**src/rtl/bip_pkg.sv**
```systemverilog
`default_nettype none
// ============================================================================
//  Module      : bip_pkg
//  Description : Shared opcode, mux-select and state encodings for the
//                16-bit accumulator processor control path.
//  Revision    : 1.0 - initial release
// ============================================================================
package bip_pkg;

    localparam int OPC_W   = 5;
    localparam int OPND_W  = 11;
    localparam int OPC_LSB = OPND_W;

    localparam logic [OPC_W-1:0] OP_HLT  = 5'b00000;
    localparam logic [OPC_W-1:0] OP_STO  = 5'b00001;
    localparam logic [OPC_W-1:0] OP_LD   = 5'b00010;
    localparam logic [OPC_W-1:0] OP_LDI  = 5'b00011;
    localparam logic [OPC_W-1:0] OP_ADD  = 5'b00100;
    localparam logic [OPC_W-1:0] OP_ADDI = 5'b00101;
    localparam logic [OPC_W-1:0] OP_SUB  = 5'b00110;
    localparam logic [OPC_W-1:0] OP_SUBI = 5'b00111;

    localparam logic [1:0] SELA_MEM = 2'd0;
    localparam logic [1:0] SELA_EXT = 2'd1;
    localparam logic [1:0] SELA_ALU = 2'd2;

    typedef enum logic [1:0] {
        ST_IDLE  = 2'd0,
        ST_FETCH = 2'd1,
        ST_EXEC  = 2'd2,
        ST_HALT  = 2'd3
    } state_t;

    typedef struct packed {
        logic [1:0] sel_a;
        logic       sel_b;
        logic       alu_sub;
        logic       wr_acc;
        logic       mem_rd;
        logic       mem_wr;
        logic       halt;
    } dec_t;

endpackage
`default_nettype wire

```
**src/rtl/bip_decoder.sv**
```systemverilog
`default_nettype none
// ============================================================================
//  Module      : bip_decoder
//  Description : Combinational opcode decoder producing raw datapath controls.
//  Revision    : 1.0 - initial release
// ============================================================================
module bip_decoder
    import bip_pkg::*;
(
    input  logic [OPC_W-1:0] opcode,
    output dec_t             ctrl
);

    always_comb begin
        ctrl = '0;
        case (opcode)
            OP_HLT:  ctrl.halt = 1'b1;
            OP_STO:  ctrl.mem_wr = 1'b1;
            OP_LD: begin
                ctrl.mem_rd = 1'b1;
                ctrl.sel_a  = SELA_MEM;
                ctrl.wr_acc = 1'b1;
            end
            OP_LDI: begin
                ctrl.sel_a  = SELA_EXT;
                ctrl.wr_acc = 1'b1;
            end
            OP_ADD, OP_SUB: begin
                ctrl.mem_rd  = 1'b1;
                ctrl.sel_a   = SELA_ALU;
                ctrl.sel_b   = 1'b0;
                ctrl.alu_sub = (opcode == OP_SUB);
                ctrl.wr_acc  = 1'b1;
            end
            OP_ADDI, OP_SUBI: begin
                ctrl.sel_a   = SELA_ALU;
                ctrl.sel_b   = 1'b1;
                ctrl.alu_sub = (opcode == OP_SUBI);
                ctrl.wr_acc  = 1'b1;
            end
            // Unassigned opcodes stop the machine rather than run garbage.
            default: ctrl.halt = 1'b1;
        endcase
    end

endmodule
`default_nettype wire

```
**src/rtl/bip_sequencer.sv**
```systemverilog
`default_nettype none
// ============================================================================
//  Module      : bip_sequencer
//  Description : Fetch/execute control unit sequencing instruction memory,
//                data memory and the accumulator/ALU datapath.
//  Revision    : 1.0 - initial release
// ============================================================================
module bip_sequencer
    import bip_pkg::*;
#(
    parameter int PC_W    = 11,
    parameter int INSTR_W = 16,
    parameter int CYC_W   = 16
) (
    input  logic               i_clock,
    input  logic               i_reset_n,
    input  logic               i_start,
    output logic               o_imem_req,
    output logic [PC_W-1:0]    o_imem_addr,
    input  logic               i_imem_valid,
    input  logic [INSTR_W-1:0] i_imem_data,
    output logic [PC_W-1:0]    o_operand,
    output logic [1:0]         o_sel_a,
    output logic               o_sel_b,
    output logic               o_alu_sub,
    output logic               o_wr_acc,
    output logic               o_dmem_req,
    output logic               o_dmem_we,
    input  logic               i_dmem_ready,
    output logic               o_halt,
    output logic [CYC_W-1:0]   o_icount
);

    state_t              r_state;
    state_t              w_next_state;
    logic [PC_W-1:0]     r_pc;
    logic [INSTR_W-1:0]  r_ir;
    logic [CYC_W-1:0]    r_icount;
    dec_t                w_dec;
    logic                w_load_ir;
    logic                w_retire;
    logic                w_pc_inc;

    bip_decoder u_decoder (
        .opcode (r_ir[INSTR_W-1 -: OPC_W]),
        .ctrl   (w_dec)
    );

    always_ff @(posedge i_clock or negedge i_reset_n) begin
        if (!i_reset_n) begin
            r_state  <= ST_IDLE;
            r_pc     <= '0;
            r_ir     <= '0;
            r_icount <= '0;
        end else begin
            r_state <= w_next_state;
            if (w_load_ir) begin
                r_ir <= i_imem_data;
            end
            if (w_pc_inc) begin
                r_pc <= r_pc + 1'b1;
            end
            if (w_retire && (r_icount != '1)) begin
                r_icount <= r_icount + 1'b1;
            end
        end
    end

    always_comb begin
        w_next_state = r_state;
        w_load_ir    = 1'b0;
        w_retire     = 1'b0;
        w_pc_inc     = 1'b0;
        o_imem_req   = 1'b0;
        o_dmem_req   = 1'b0;
        o_dmem_we    = 1'b0;
        o_wr_acc     = 1'b0;
        o_sel_a      = SELA_MEM;
        o_sel_b      = 1'b0;
        o_alu_sub    = 1'b0;
        o_halt       = 1'b0;
        case (r_state)
            ST_IDLE: begin
                if (i_start) begin
                    w_next_state = ST_FETCH;
                end
            end
            ST_FETCH: begin
                o_imem_req = 1'b1;
                if (i_imem_valid) begin
                    w_load_ir    = 1'b1;
                    w_next_state = ST_EXEC;
                end
            end
            ST_EXEC: begin
                if (w_dec.halt) begin
                    w_retire     = 1'b1;
                    w_next_state = ST_HALT;
                end else begin
                    o_sel_a   = w_dec.sel_a;
                    o_sel_b   = w_dec.sel_b;
                    o_alu_sub = w_dec.alu_sub;
                    if (w_dec.mem_rd || w_dec.mem_wr) begin
                        o_dmem_req = 1'b1;
                        o_dmem_we  = w_dec.mem_wr;
                        // Memory ops retire only on the cycle the access completes.
                        if (i_dmem_ready) begin
                            o_wr_acc     = w_dec.wr_acc;
                            w_retire     = 1'b1;
                            w_pc_inc     = 1'b1;
                            w_next_state = ST_FETCH;
                        end
                    end else begin
                        o_wr_acc     = w_dec.wr_acc;
                        w_retire     = 1'b1;
                        w_pc_inc     = 1'b1;
                        w_next_state = ST_FETCH;
                    end
                end
            end
            ST_HALT: begin
                o_halt = 1'b1;
            end
            default: begin
                w_next_state = ST_IDLE;
            end
        endcase
    end

    assign o_imem_addr = r_pc;
    assign o_operand   = r_ir[PC_W-1:0];
    assign o_icount    = r_icount;

endmodule
`default_nettype wire
```
**config.mk**
```make
export PLATFORM = asap7
export DESIGN_NAME = bip_sequencer
export DESIGN_NICKNAME = d
export VERILOG_FILES = /design/src/rtl/bip_pkg.sv /design/src/rtl/bip_decoder.sv /design/src/rtl/bip_sequencer.sv
export SDC_FILE = /design/constraint.sdc
export NUM_CORES = 1
export LEC_CHECK = 0
export ABC_AREA = 1
export BUFFER_PORTS_ARGS = -buffer_cell BUFx2_ASAP7_75t_R
export CAP_MARGIN = 5
export CORE_ASPECT_RATIO = 1.2
export CORE_MARGIN = 1
export CORE_UTILIZATION = 40
export CORNER = WC
export DETAILED_ROUTE_END_ITERATION = 8
export PLACE_DENSITY = 0.7
export SETUP_SLACK_MARGIN = 30.0
export SLEW_MARGIN = 15
export SYNTH_ARGS = -nofsm -noshare
export SYNTH_HDL_FRONTEND = slang
export SYNTH_SLANG_ARGS = --single-unit
export TNS_END_PERCENT = 100
```
**constraint.sdc**
```tcl
# times in ps, capacitances in fF
create_clock -name i_clock -period 940 [get_ports i_clock]
set_input_delay 47 -clock i_clock [delete_from_list [all_inputs] [get_ports i_clock]]
set_output_delay 47 -clock i_clock [all_outputs]
set_load 10 [all_outputs]
```
==> results.yml, run 1 <==
grt:
  grt_usage_pct: 6.32
  grt.m3_usage_pct: 12.9
  grt_max_degree: 37
  use_m2_pct: 12.3
  grt-ovfl-total: 0
  grt_pass1_wl_mm: 1.20
  grt_pass1_vias: 2669
  globalRoute.busiestLayer: "M3"
  m4_usage_pct: 3.49
detailed_routing:
  first_pass_iters: 2
  drt_drc_violations_left: 0
  wl_per_cell_microns: 1.51
  via_per_inst: 5.54
  drt_iter0_markers: 46
  vias: 2687
  postRouteAntennaNets: 0
  totalWireLength_microns: 732
logic_synthesis:
  async_reset_ff_share_pct: 100
  ys_top_cells_by_count: "DFFASRHQNx1 (45), INVx1 (45), NAND2x1 (27)"
  synth.distinct_cells: 29
  syn_area_sq_um: 41.5
  synth_area_leaders: "DFFASRHQNx1 (41%), NAND2x2 (7.4%), NAND2x1 (5.7%), NOR2x1 (5.5%), AO21x1 (5.1%)"
  synth.avg_cell_area_sq_um: 0.139
  syn_inst: 298
  yosysTopAreaCell: "DFFASRHQNx1"
  ys_ff_latch: 45
  synth-seq-area-share_pct: 41.1
  synth.yosys.warnings: 1
  netlist.area_leader.share_pct: 41.1
  ys.flop_type: "DFFASRHQNx1"
floorplan:
  die_area_sq_um: 149
  die_w_microns: 11.3
  coreArea_sq_um: 102
  rows: 41
  start_util_pct: 40.6
  die_h_microns: 13.2
  io_pins: 68
worst_setup_path:
  cp-endpoint: "o_icount[0]"
  critPathLaunch: "r_ir[14]"
  worstSetupPathType: "register to register"
  timing.rr.start: "r_ir[14]"
  crit_chain: "NAND2x1, AOI211x1, OAI21x1, AND2x2, OAI21x1, BUFx2, XOR2x2"
  required_ps: 996
  cp-start-kind: "register"
  critPathMostFrequentCell: "OAI21x1"
  slowest_stage: "DFFASRHQNx1"
  crit_fanout: 11
  ff2ff_path_depth: 7
  cp.arrival_ps: 570
  r2r-end: "o_icount[0]"
  endpoint_kind: "register"
  reg2reg_slack_ps: 425
  critPathMaxStageDelay_ps: 124
cts:
  clock_latency_ps: 84
  cts_root_buf: "BUFx4"
  numCtsBuffers: 5
  clock_sinks: 45
  cts_buffer_depth: 2
  ctsResizeCount: 0
  clk_pin_slew_ps: 40
  cts_max_level: 2
  tritoncts: "done"
final_layout:
  layout-drive-gt1-share_pct: 35.0
  finalNetCount: 423
  syn2layout_area_growth_pct: 20.8
  num_antenna_cells: 0
  stdcell_area_sq_um: 50.1
worst_hold_path:
  hold_path_class: "primary input to register"
  hold_start: "i_imem_data[0]"
  holdPathStages: 3
placement:
  dp_hpwl_microns: 572
  port_buffers: 67
  pre_cts_ws_ps: 428
  gp_congestion: 0.544
  dpl_cell_area_sq_um: 48.9
sta:
  fin_setup_tns_ps: 0
  setup_violations: 0
  fmax_ghz: 1.94
  rsz0062_at_grt: "false"
  timing.slew.headroom_pct: 24.7
  slew_violations: 0
  fin_skew_ps: 6.68
  hold_viol: 0
  tightestPinTransition_ps: 241
  setup_slack_ps: 425
  period_needed_ps: 515
  finalCritPeriodShare_pct: 54.8
power:
  sw_frac_of_total_pct: 30.3
  pwr-share-clk_pct: 45.5
  power.switching_uw: 17.3
  comb_power_share_pct: 6.9
  seqPwrFrac_pct: 47.6
  p_leak_nw: 567
  peakVddDrop_mv: 0.541
  internal_power_uw: 39.3
  powerDensity_nw_per_um2: 1140
outcome:
  status: "complete, no violations"
run:
  drv_cap: 0
metal layers:
layer / share of wire [%] / wire length (microns)
M3: 51 / 372
M4: 9.8 / 72
M7: 0 / 0
M2: 35 / 259
M5: 3.8 / 28
M6: 0 / 0
power groups by stage:
stage | Clock (mW) | Combinational (mW) | Sequential (mW)
detailed placement | 0 | 0.00371 | 0.0281
global placement | 0 | 0.00368 | 0.0281
global route | 0.0280 | 0.00425 | 0.0272
CTS | 0.0269 | 0.00394 | 0.0272
floorplan | 0 | 0.00158 | 0.0281
finish | 0.0260 | 0.00395 | 0.0272
logic make-up after synthesis:
| logic type | count (synthesis) | synth area share (%) |
|---|---|---|
| AND/OR/NAND/NOR | 118 | 31.4 |
| buffers and inverters | 73 | 10.5 |
| AO/OA/AOI/OAI | 51 | 13.0 |
| flip-flops | 45 | 41.1 |
| XOR/XNOR | 10 | 3.87 |
| other | 1 | 0.105 |
how the worst min path moves through the flow:
stage | to | slack [ps]
after floorplan | o_icount[0] | 19
after global placement | o_icount[9] | 56
after detailed placement | o_icount[9] | 58
after CTS | r_ir[0] | 2
after global routing | r_ir[5] | 1
final | r_ir[0] | 6
repair_timing:
action / in CTS / in global routing
setup buffers: 0 / 0
hold buffers: 4 / 0
endpoints found under the hold margin: 11 / 0
layout by cell type, fill, tap and decap left out, drive strengths merged, types with 2 or more instances in the layout:
| master | instances |
|---|---|
| AND2 | 7 |
| AND3 | 19 |
| AND4 | 2 |
| AO21 | 24 |
| AOI21 | 11 |
| AOI211 | 2 |
| AOI22 | 4 |
| BUF | 79 |
| DFFASRHQN | 45 |
| INV | 55 |
| NAND2 | 48 |
| NAND3 | 5 |
| NOR2 | 30 |
| NOR3 | 6 |
| OA21 | 6 |
| OAI21 | 4 |
| TIEHI | 45 |
| XOR2 | 10 |
layout make-up:
cell class,instances,area [sq um]
tie cells,45,1.97
flip-flops and latches,45,17.1
inverters,53,2.48
repair buffers,73,5.32
clock buffers,6,0.685
fillers,606,52.1
multi-input cells,179,20.0
clock inverters,2,0.160
well taps,82,2.39
critical path: cells and delay by family, from the launching register on:
family	cells	cell delay [ps]
AO/OA/AOI/OAI	3	99
flip-flops	1	124
buffers and inverters	1	84
AND/OR/NAND/NOR	2	105
XOR/XNOR	1	72
per-stage QoR:
stage / instances / utilization [%] / hold WS (ps) / total power [mW]
after floorplan: 342 / - / 18.8 / 0.0297
after global placement: 473 / 47.9 / 56.4 / 0.0318
after detailed placement: 473 / 47.9 / 57.7 / 0.0318
after CTS: 485 / 49.0 / 2.34 / 0.0581
after global routing: 485 / 49.0 / 1.24 / 0.0594
final: 485 / 49.0 / 5.74 / 0.0572
state kept, by name, indices dropped and copies added, names as in the netlist:
signal	flops
o_icount	16
o_imem_addr	11
r_ir	16
r_state	2
No activity file was read; power rests on OpenSTA's default activity.
==> run 2, diff against run 1 <==
PLACE_DENSITY = 0.72   (was 0.7)
clock period = 450 ps   (was 940 ps; I/O delays follow)
==> results.yml, run 2 (synthesized netlist as in run 1, its figures left out) <==
outcome:
  status: "complete, no violations"
worst_setup_path:
  critPathLaunch: "r_ir[12]"
  reg2reg_slack_ps: 17
  timing.rr.start: "r_ir[12]"
  ff2ff_path_depth: 11
  cp-start-kind: "register"
  endpoint_kind: "register"
  required_ps: 506
  r2r-end: "o_icount[10]"
  cp-endpoint: "o_icount[10]"
  worstSetupPathType: "register to register"
  crit_fanout: 5
  cp.arrival_ps: 488
detailed_routing:
  wl_per_cell_microns: 1.44
  totalWireLength_microns: 780
  top_layer_used: "M5"
  m4_length_microns: 75
  drt_iter0_markers: 60
  wl_m2_microns: 275
  vias: 2970
  wl_m3_microns: 400
  via_per_inst: 5.49
  drt_drc_violations_left: 0
  first_pass_iters: 2
  postRouteAntennaNets: 0
final_layout:
  layout-drive-gt1-share_pct: 46.6
  num_antenna_cells: 0
  layout_common_cells: "BUFx2 (103), DFFASRHQNx1 (45), TIEHIx1 (45), INVx1 (42), NAND2x2 (31)"
  instances_no_fill: 541
  layout_commonest_cell: "BUFx2"
  nFillCells: 563
  finalNetCount: 479
  post-route-util_pct: 55.3
  stdcell_area_sq_um: 56.5
  syn2layout_area_growth_pct: 36.3
grt:
  grt_pass1_wl_mm: 1.32
  grt_pass1_vias: 2997
  grt-ovfl-total: 0
  grt_usage_pct: 6.75
  grt_max_degree: 27
floorplan:
  start_util_pct: 40.6
  die_area_sq_um: 149
  die_h_microns: 13.2
  io_pins: 68
  coreArea_sq_um: 102
  die_w_microns: 11.3
  rows: 41
placement:
  gp_congestion: 0.534
  dpl_cell_area_sq_um: 49.8
  placed_cells_incl_taps: 480
  port_buffers: 67
  pre_cts_ws_ps: 11.2
  dp_hpwl_microns: 580
sta:
  slew_violations: 0
  hold_viol: 0
  tightestPinTransition_ps: 178
  setup_slack_ps: 17.2
  fin_setup_tns_ps: 0
  period_needed_ps: 433
  rsz0062_at_grt: "true"
  finalCritPeriodShare_pct: 96.2
  fin_skew_ps: 6.01
  fmax_ghz: 2.31
  setup_violations: 0
  whs_ps: 7.89
  timing.slew.headroom_pct: 44.5
cts:
  cts_buffer_depth: 2
  cts_max_level: 2
  numCtsBuffers: 5
  tritoncts: "done"
  clock_sinks: 45
  clock_latency_ps: 84
  cts_root_buf: "BUFx4"
  clk_pin_slew_ps: 41
worst_hold_path:
  hold_path_class: "primary input to register"
power:
  powerDensity_nw_per_um2: 2260
  seqPwrFrac_pct: 44.3
  sw_frac_of_total_pct: 28.8
  power.switching_uw: 36.9
  peakVddDrop_mv: 1.34
  power_uw: 128
  comb_power_share_pct: 7.8
  internal_power_uw: 90.3
  pwr-share-clk_pct: 47.9
  p_leak_nw: 747
run:
  drv_cap: 0
run 2: changes by cell type in the layout (fill, tap and decap cells not counted), sizes merged:
cell,previous run,this run
BUF,79,136
INV,55,54
run 2: per-layer routing:
metal | vias up | global-route usage [%]
M5 | 0 | 2.06
M4 | 39 | 3.41
M2 | 1621 | 13.5
M1 | 1182 | -
M7 | - | 0
M6 | 0 | 0
M3 | 128 | 14.1
run 2: power groups by stage:
stage	Combinational (mW)	Sequential (mW)	Clock [mW]
after global routing	0.0106	0.0566	0.0657
after CTS	0.00986	0.0567	0.0625
after detailed placement	0.00737	0.0586	0
final	0.00993	0.0567	0.0613
after floorplan	0.00287	0.0586	0
after global placement	0.00733	0.0586	0
run 2: worst min path at each step:
stage | startpoint | endpoint | cells after the start
after detailed placement | i_imem_data[14] | r_ir[14] | 2
final | i_imem_data[7] | r_ir[7] | 4
after floorplan | i_reset_n | o_icount[0] | 0
after CTS | i_imem_data[7] | r_ir[7] | 4
after global routing | i_imem_data[3] | r_ir[3] | 4
after global placement | i_imem_data[14] | r_ir[14] | 2
run 2: cell type report:
class,count,area [sq um],area share [%]
clock buffer,7,0.889,1.57
clock inverter,1,0.102,0.181
inverter,53,2.55,4.52
multi-input combinational,179,20.9,37.0
sequential,45,17.1,30.2
tap,82,2.39,4.23
tie,45,1.97,3.48
timing repair buffer,129,10.6,18.8
run 2: repair_timing:
action,CTS,global route
setup endpoints to repair,30,41
cloned,1,0
endpoints found under the hold margin,42,0
setup buffers,20,11
hold buffers,21,0
gates resized for setup,27,12
pin swaps,14,10
run 2: worst max-delay path, stage by stage, from the launching register on:
cell and delay [ps]:
DFFASRHQNx1 117, INVx4 25, NOR2x2 21, INVx3 18, NOR2x2 18, OAI21x1 35, NAND2x2 26, BUFx6f 30
AOI21x1 31, BUFx6f 46, NAND2x2 19, NAND2x2 15
==> run 3, diff against run 2 <==
BUFFER_PORTS_ARGS = not set   (was -buffer_cell BUFx2_ASAP7_75t_R)
DONT_BUFFER_PORTS = 1   (was not set)
PLACE_DENSITY = 0.66   (was 0.72)
==> results.yml, run 3 (synthesized netlist as in run 1, its figures left out) <==
worst_setup_path:
  cp-start-kind: "register"
  required_ps: 502
  r2r-end: "o_imem_addr[1]"
  worstSetupPathType: "register to register"
  critPathLaunch: "r_ir[15]"
  cp-endpoint: "o_imem_addr[1]"
  reg2reg_slack_ps: 13
  cp.arrival_ps: 490
  timing.rr.start: "r_ir[15]"
  ff2ff_path_depth: 10
  endpoint_kind: "register"
  crit_fanout: 8
detailed_routing:
  wl_per_cell_microns: 1.60
  totalWireLength_microns: 823
  m4_length_microns: 84
  postRouteAntennaNets: 0
  wl_m2_microns: 274
  wl_m3_microns: 432
  drt_iter0_markers: 66
  vias: 2880
  drt_drc_violations_left: 0
  first_pass_iters: 4
  via_per_inst: 5.59
sta:
  timing.slew.headroom_pct: 47.6
  fin_skew_ps: 5.51
  rsz0062_at_grt: "true"
  hold_viol: 0
  whs_ps: 6.90
  finalCritPeriodShare_pct: 97.2
  setup_slack_ps: 12.6
  fmax_ghz: 2.29
  setup_violations: 0
  tightestPinTransition_ps: 168
  period_needed_ps: 437
  slew_violations: 0
grt:
  grt_max_degree: 46
  grt_pass1_vias: 2854
  grt_usage_pct: 6.80
  grt-ovfl-total: 0
  grt_pass1_wl_mm: 1.31
power:
  sw_frac_of_total_pct: 29.8
  powerDensity_nw_per_um2: 2160
  power.switching_uw: 35.5
  internal_power_uw: 82.8
  seqPwrFrac_pct: 47.6
  peakVddDrop_mv: 1.32
  pwr-share-clk_pct: 45.6
  p_leak_nw: 740
  power_uw: 119
  comb_power_share_pct: 6.8
final_layout:
  layout-drive-gt1-share_pct: 44.6
  syn2layout_area_growth_pct: 33.0
  finalNetCount: 454
  layout_common_cells: "BUFx2 (78), DFFASRHQNx1 (45), TIEHIx1 (45), INVx1 (40), NAND2x2 (35)"
  layout_commonest_cell: "BUFx2"
  nFillCells: 539
  num_antenna_cells: 0
floorplan:
  rows: 41
  die_w_microns: 11.3
  start_util_pct: 40.6
  die_area_sq_um: 149
  io_pins: 68
  die_h_microns: 13.2
  coreArea_sq_um: 102
cts:
  clk_pin_slew_ps: 39
  cts_buffer_depth: 2
  clock_sinks: 45
  clock_latency_ps: 83
  cts_max_level: 2
  numCtsBuffers: 5
  tritoncts: "done"
  cts_root_buf: "BUFx4"
placement:
  port_buffers: 0
  pre_cts_ws_ps: 5.15
  gp_congestion: 0.530
  dp_hpwl_microns: 563
run:
  drv_cap: 0
outcome:
  status: "complete, no violations"
worst_hold_path:
  hold_path_class: "primary input to asynchronous set/reset pin"
## run 3: cell types whose count changed in the layout (fill, tap and decap cells not counted), moves of 2 or more
cell / delta
NAND2x2: +4
AND2x2: -3
BUFx2: -25
BUFx3: -3
INVx1: -2
BUFx12f: +2
AND2x4: +3
INVx3: +2
NAND2x1: -4
## run 3: layout make-up
class,instances,area (sq um),share of cell area [%]
multi-input cells,179,21.1,38.3
flip-flops and latches,45,17.1,30.9
repair buffers,104,9.20,16.7
inverters,53,2.60,4.71
well taps,82,2.39,4.34
tie cells,45,1.97,3.57
clock buffers,6,0.714,1.30
clock inverters,1,0.0729,0.132
## run 3: routing by layer
layer  GRT usage (%)  vias up  part of all wire (%)
M1                 -     1132                     -
M2              12.8     1582                    33
M3              14.8      124                    52
M4              3.44       42                    10
M5              2.11        0                   3.8
M6                 0        0                     0
M7                 0        -                     0
## run 3: how the worst min path moves through the flow
stage	from	endpoint	slack, ps	cells after the start
after detailed placement	i_reset_n	o_icount[9]	-4	0
after global placement	i_reset_n	r_ir[10]	-3	0
after CTS	i_start	r_state[1]	4	4
after floorplan	i_reset_n	o_icount[0]	-6	0
final	i_reset_n	o_icount[2]	7	4
after global routing	i_imem_data[9]	r_ir[9]	4	4
## run 3: critical path, cell delays in order, from the launching register on
cell and delay [ps]:
DFFASRHQNx1 119, NAND3x1 54, NOR2x2 29, OAI21x1 34, NAND2x2 26, BUFx6f 30
NOR2x2 18, BUFx12f 32, BUFx12f 27, NAND2x1 13, AOI22x1 23
## run 3: timing repair
action | 4_1_cts | 5_1_grt
endpoints found under the hold margin | 63 | 0
cloned | 1 | 1
hold buffers | 40 | 0
setup buffers | 14 | 14
setup endpoints to repair | 29 | 27
pin swaps | 3 | 17
## run 3: power by group through the flow
stage | combinational [mW] | clock [mW] | sequential (mW)
4_1_cts | 0.00793 | 0.0557 | 0.0567
6_report | 0.00809 | 0.0543 | 0.0567
2_1_floorplan | 0.00287 | 0 | 0.0586
3_3_place_gp | 0.00259 | 0 | 0.0586
3_5_place_dp | 0.00259 | 0 | 0.0586
5_1_grt | 0.00867 | 0.0579 | 0.0567
## run 3: stage by stage
step                cell area, sq um  util, %  setup TNS, ps  instances
floorplan                       43.6        -              0        342
global placement                46.8     45.8              0        438
detailed placement              46.8     45.8              0        438
CTS                             52.3     51.1              0        500
global route                    55.1     53.9          -19.8        515
finish                          55.1     53.9              0        515
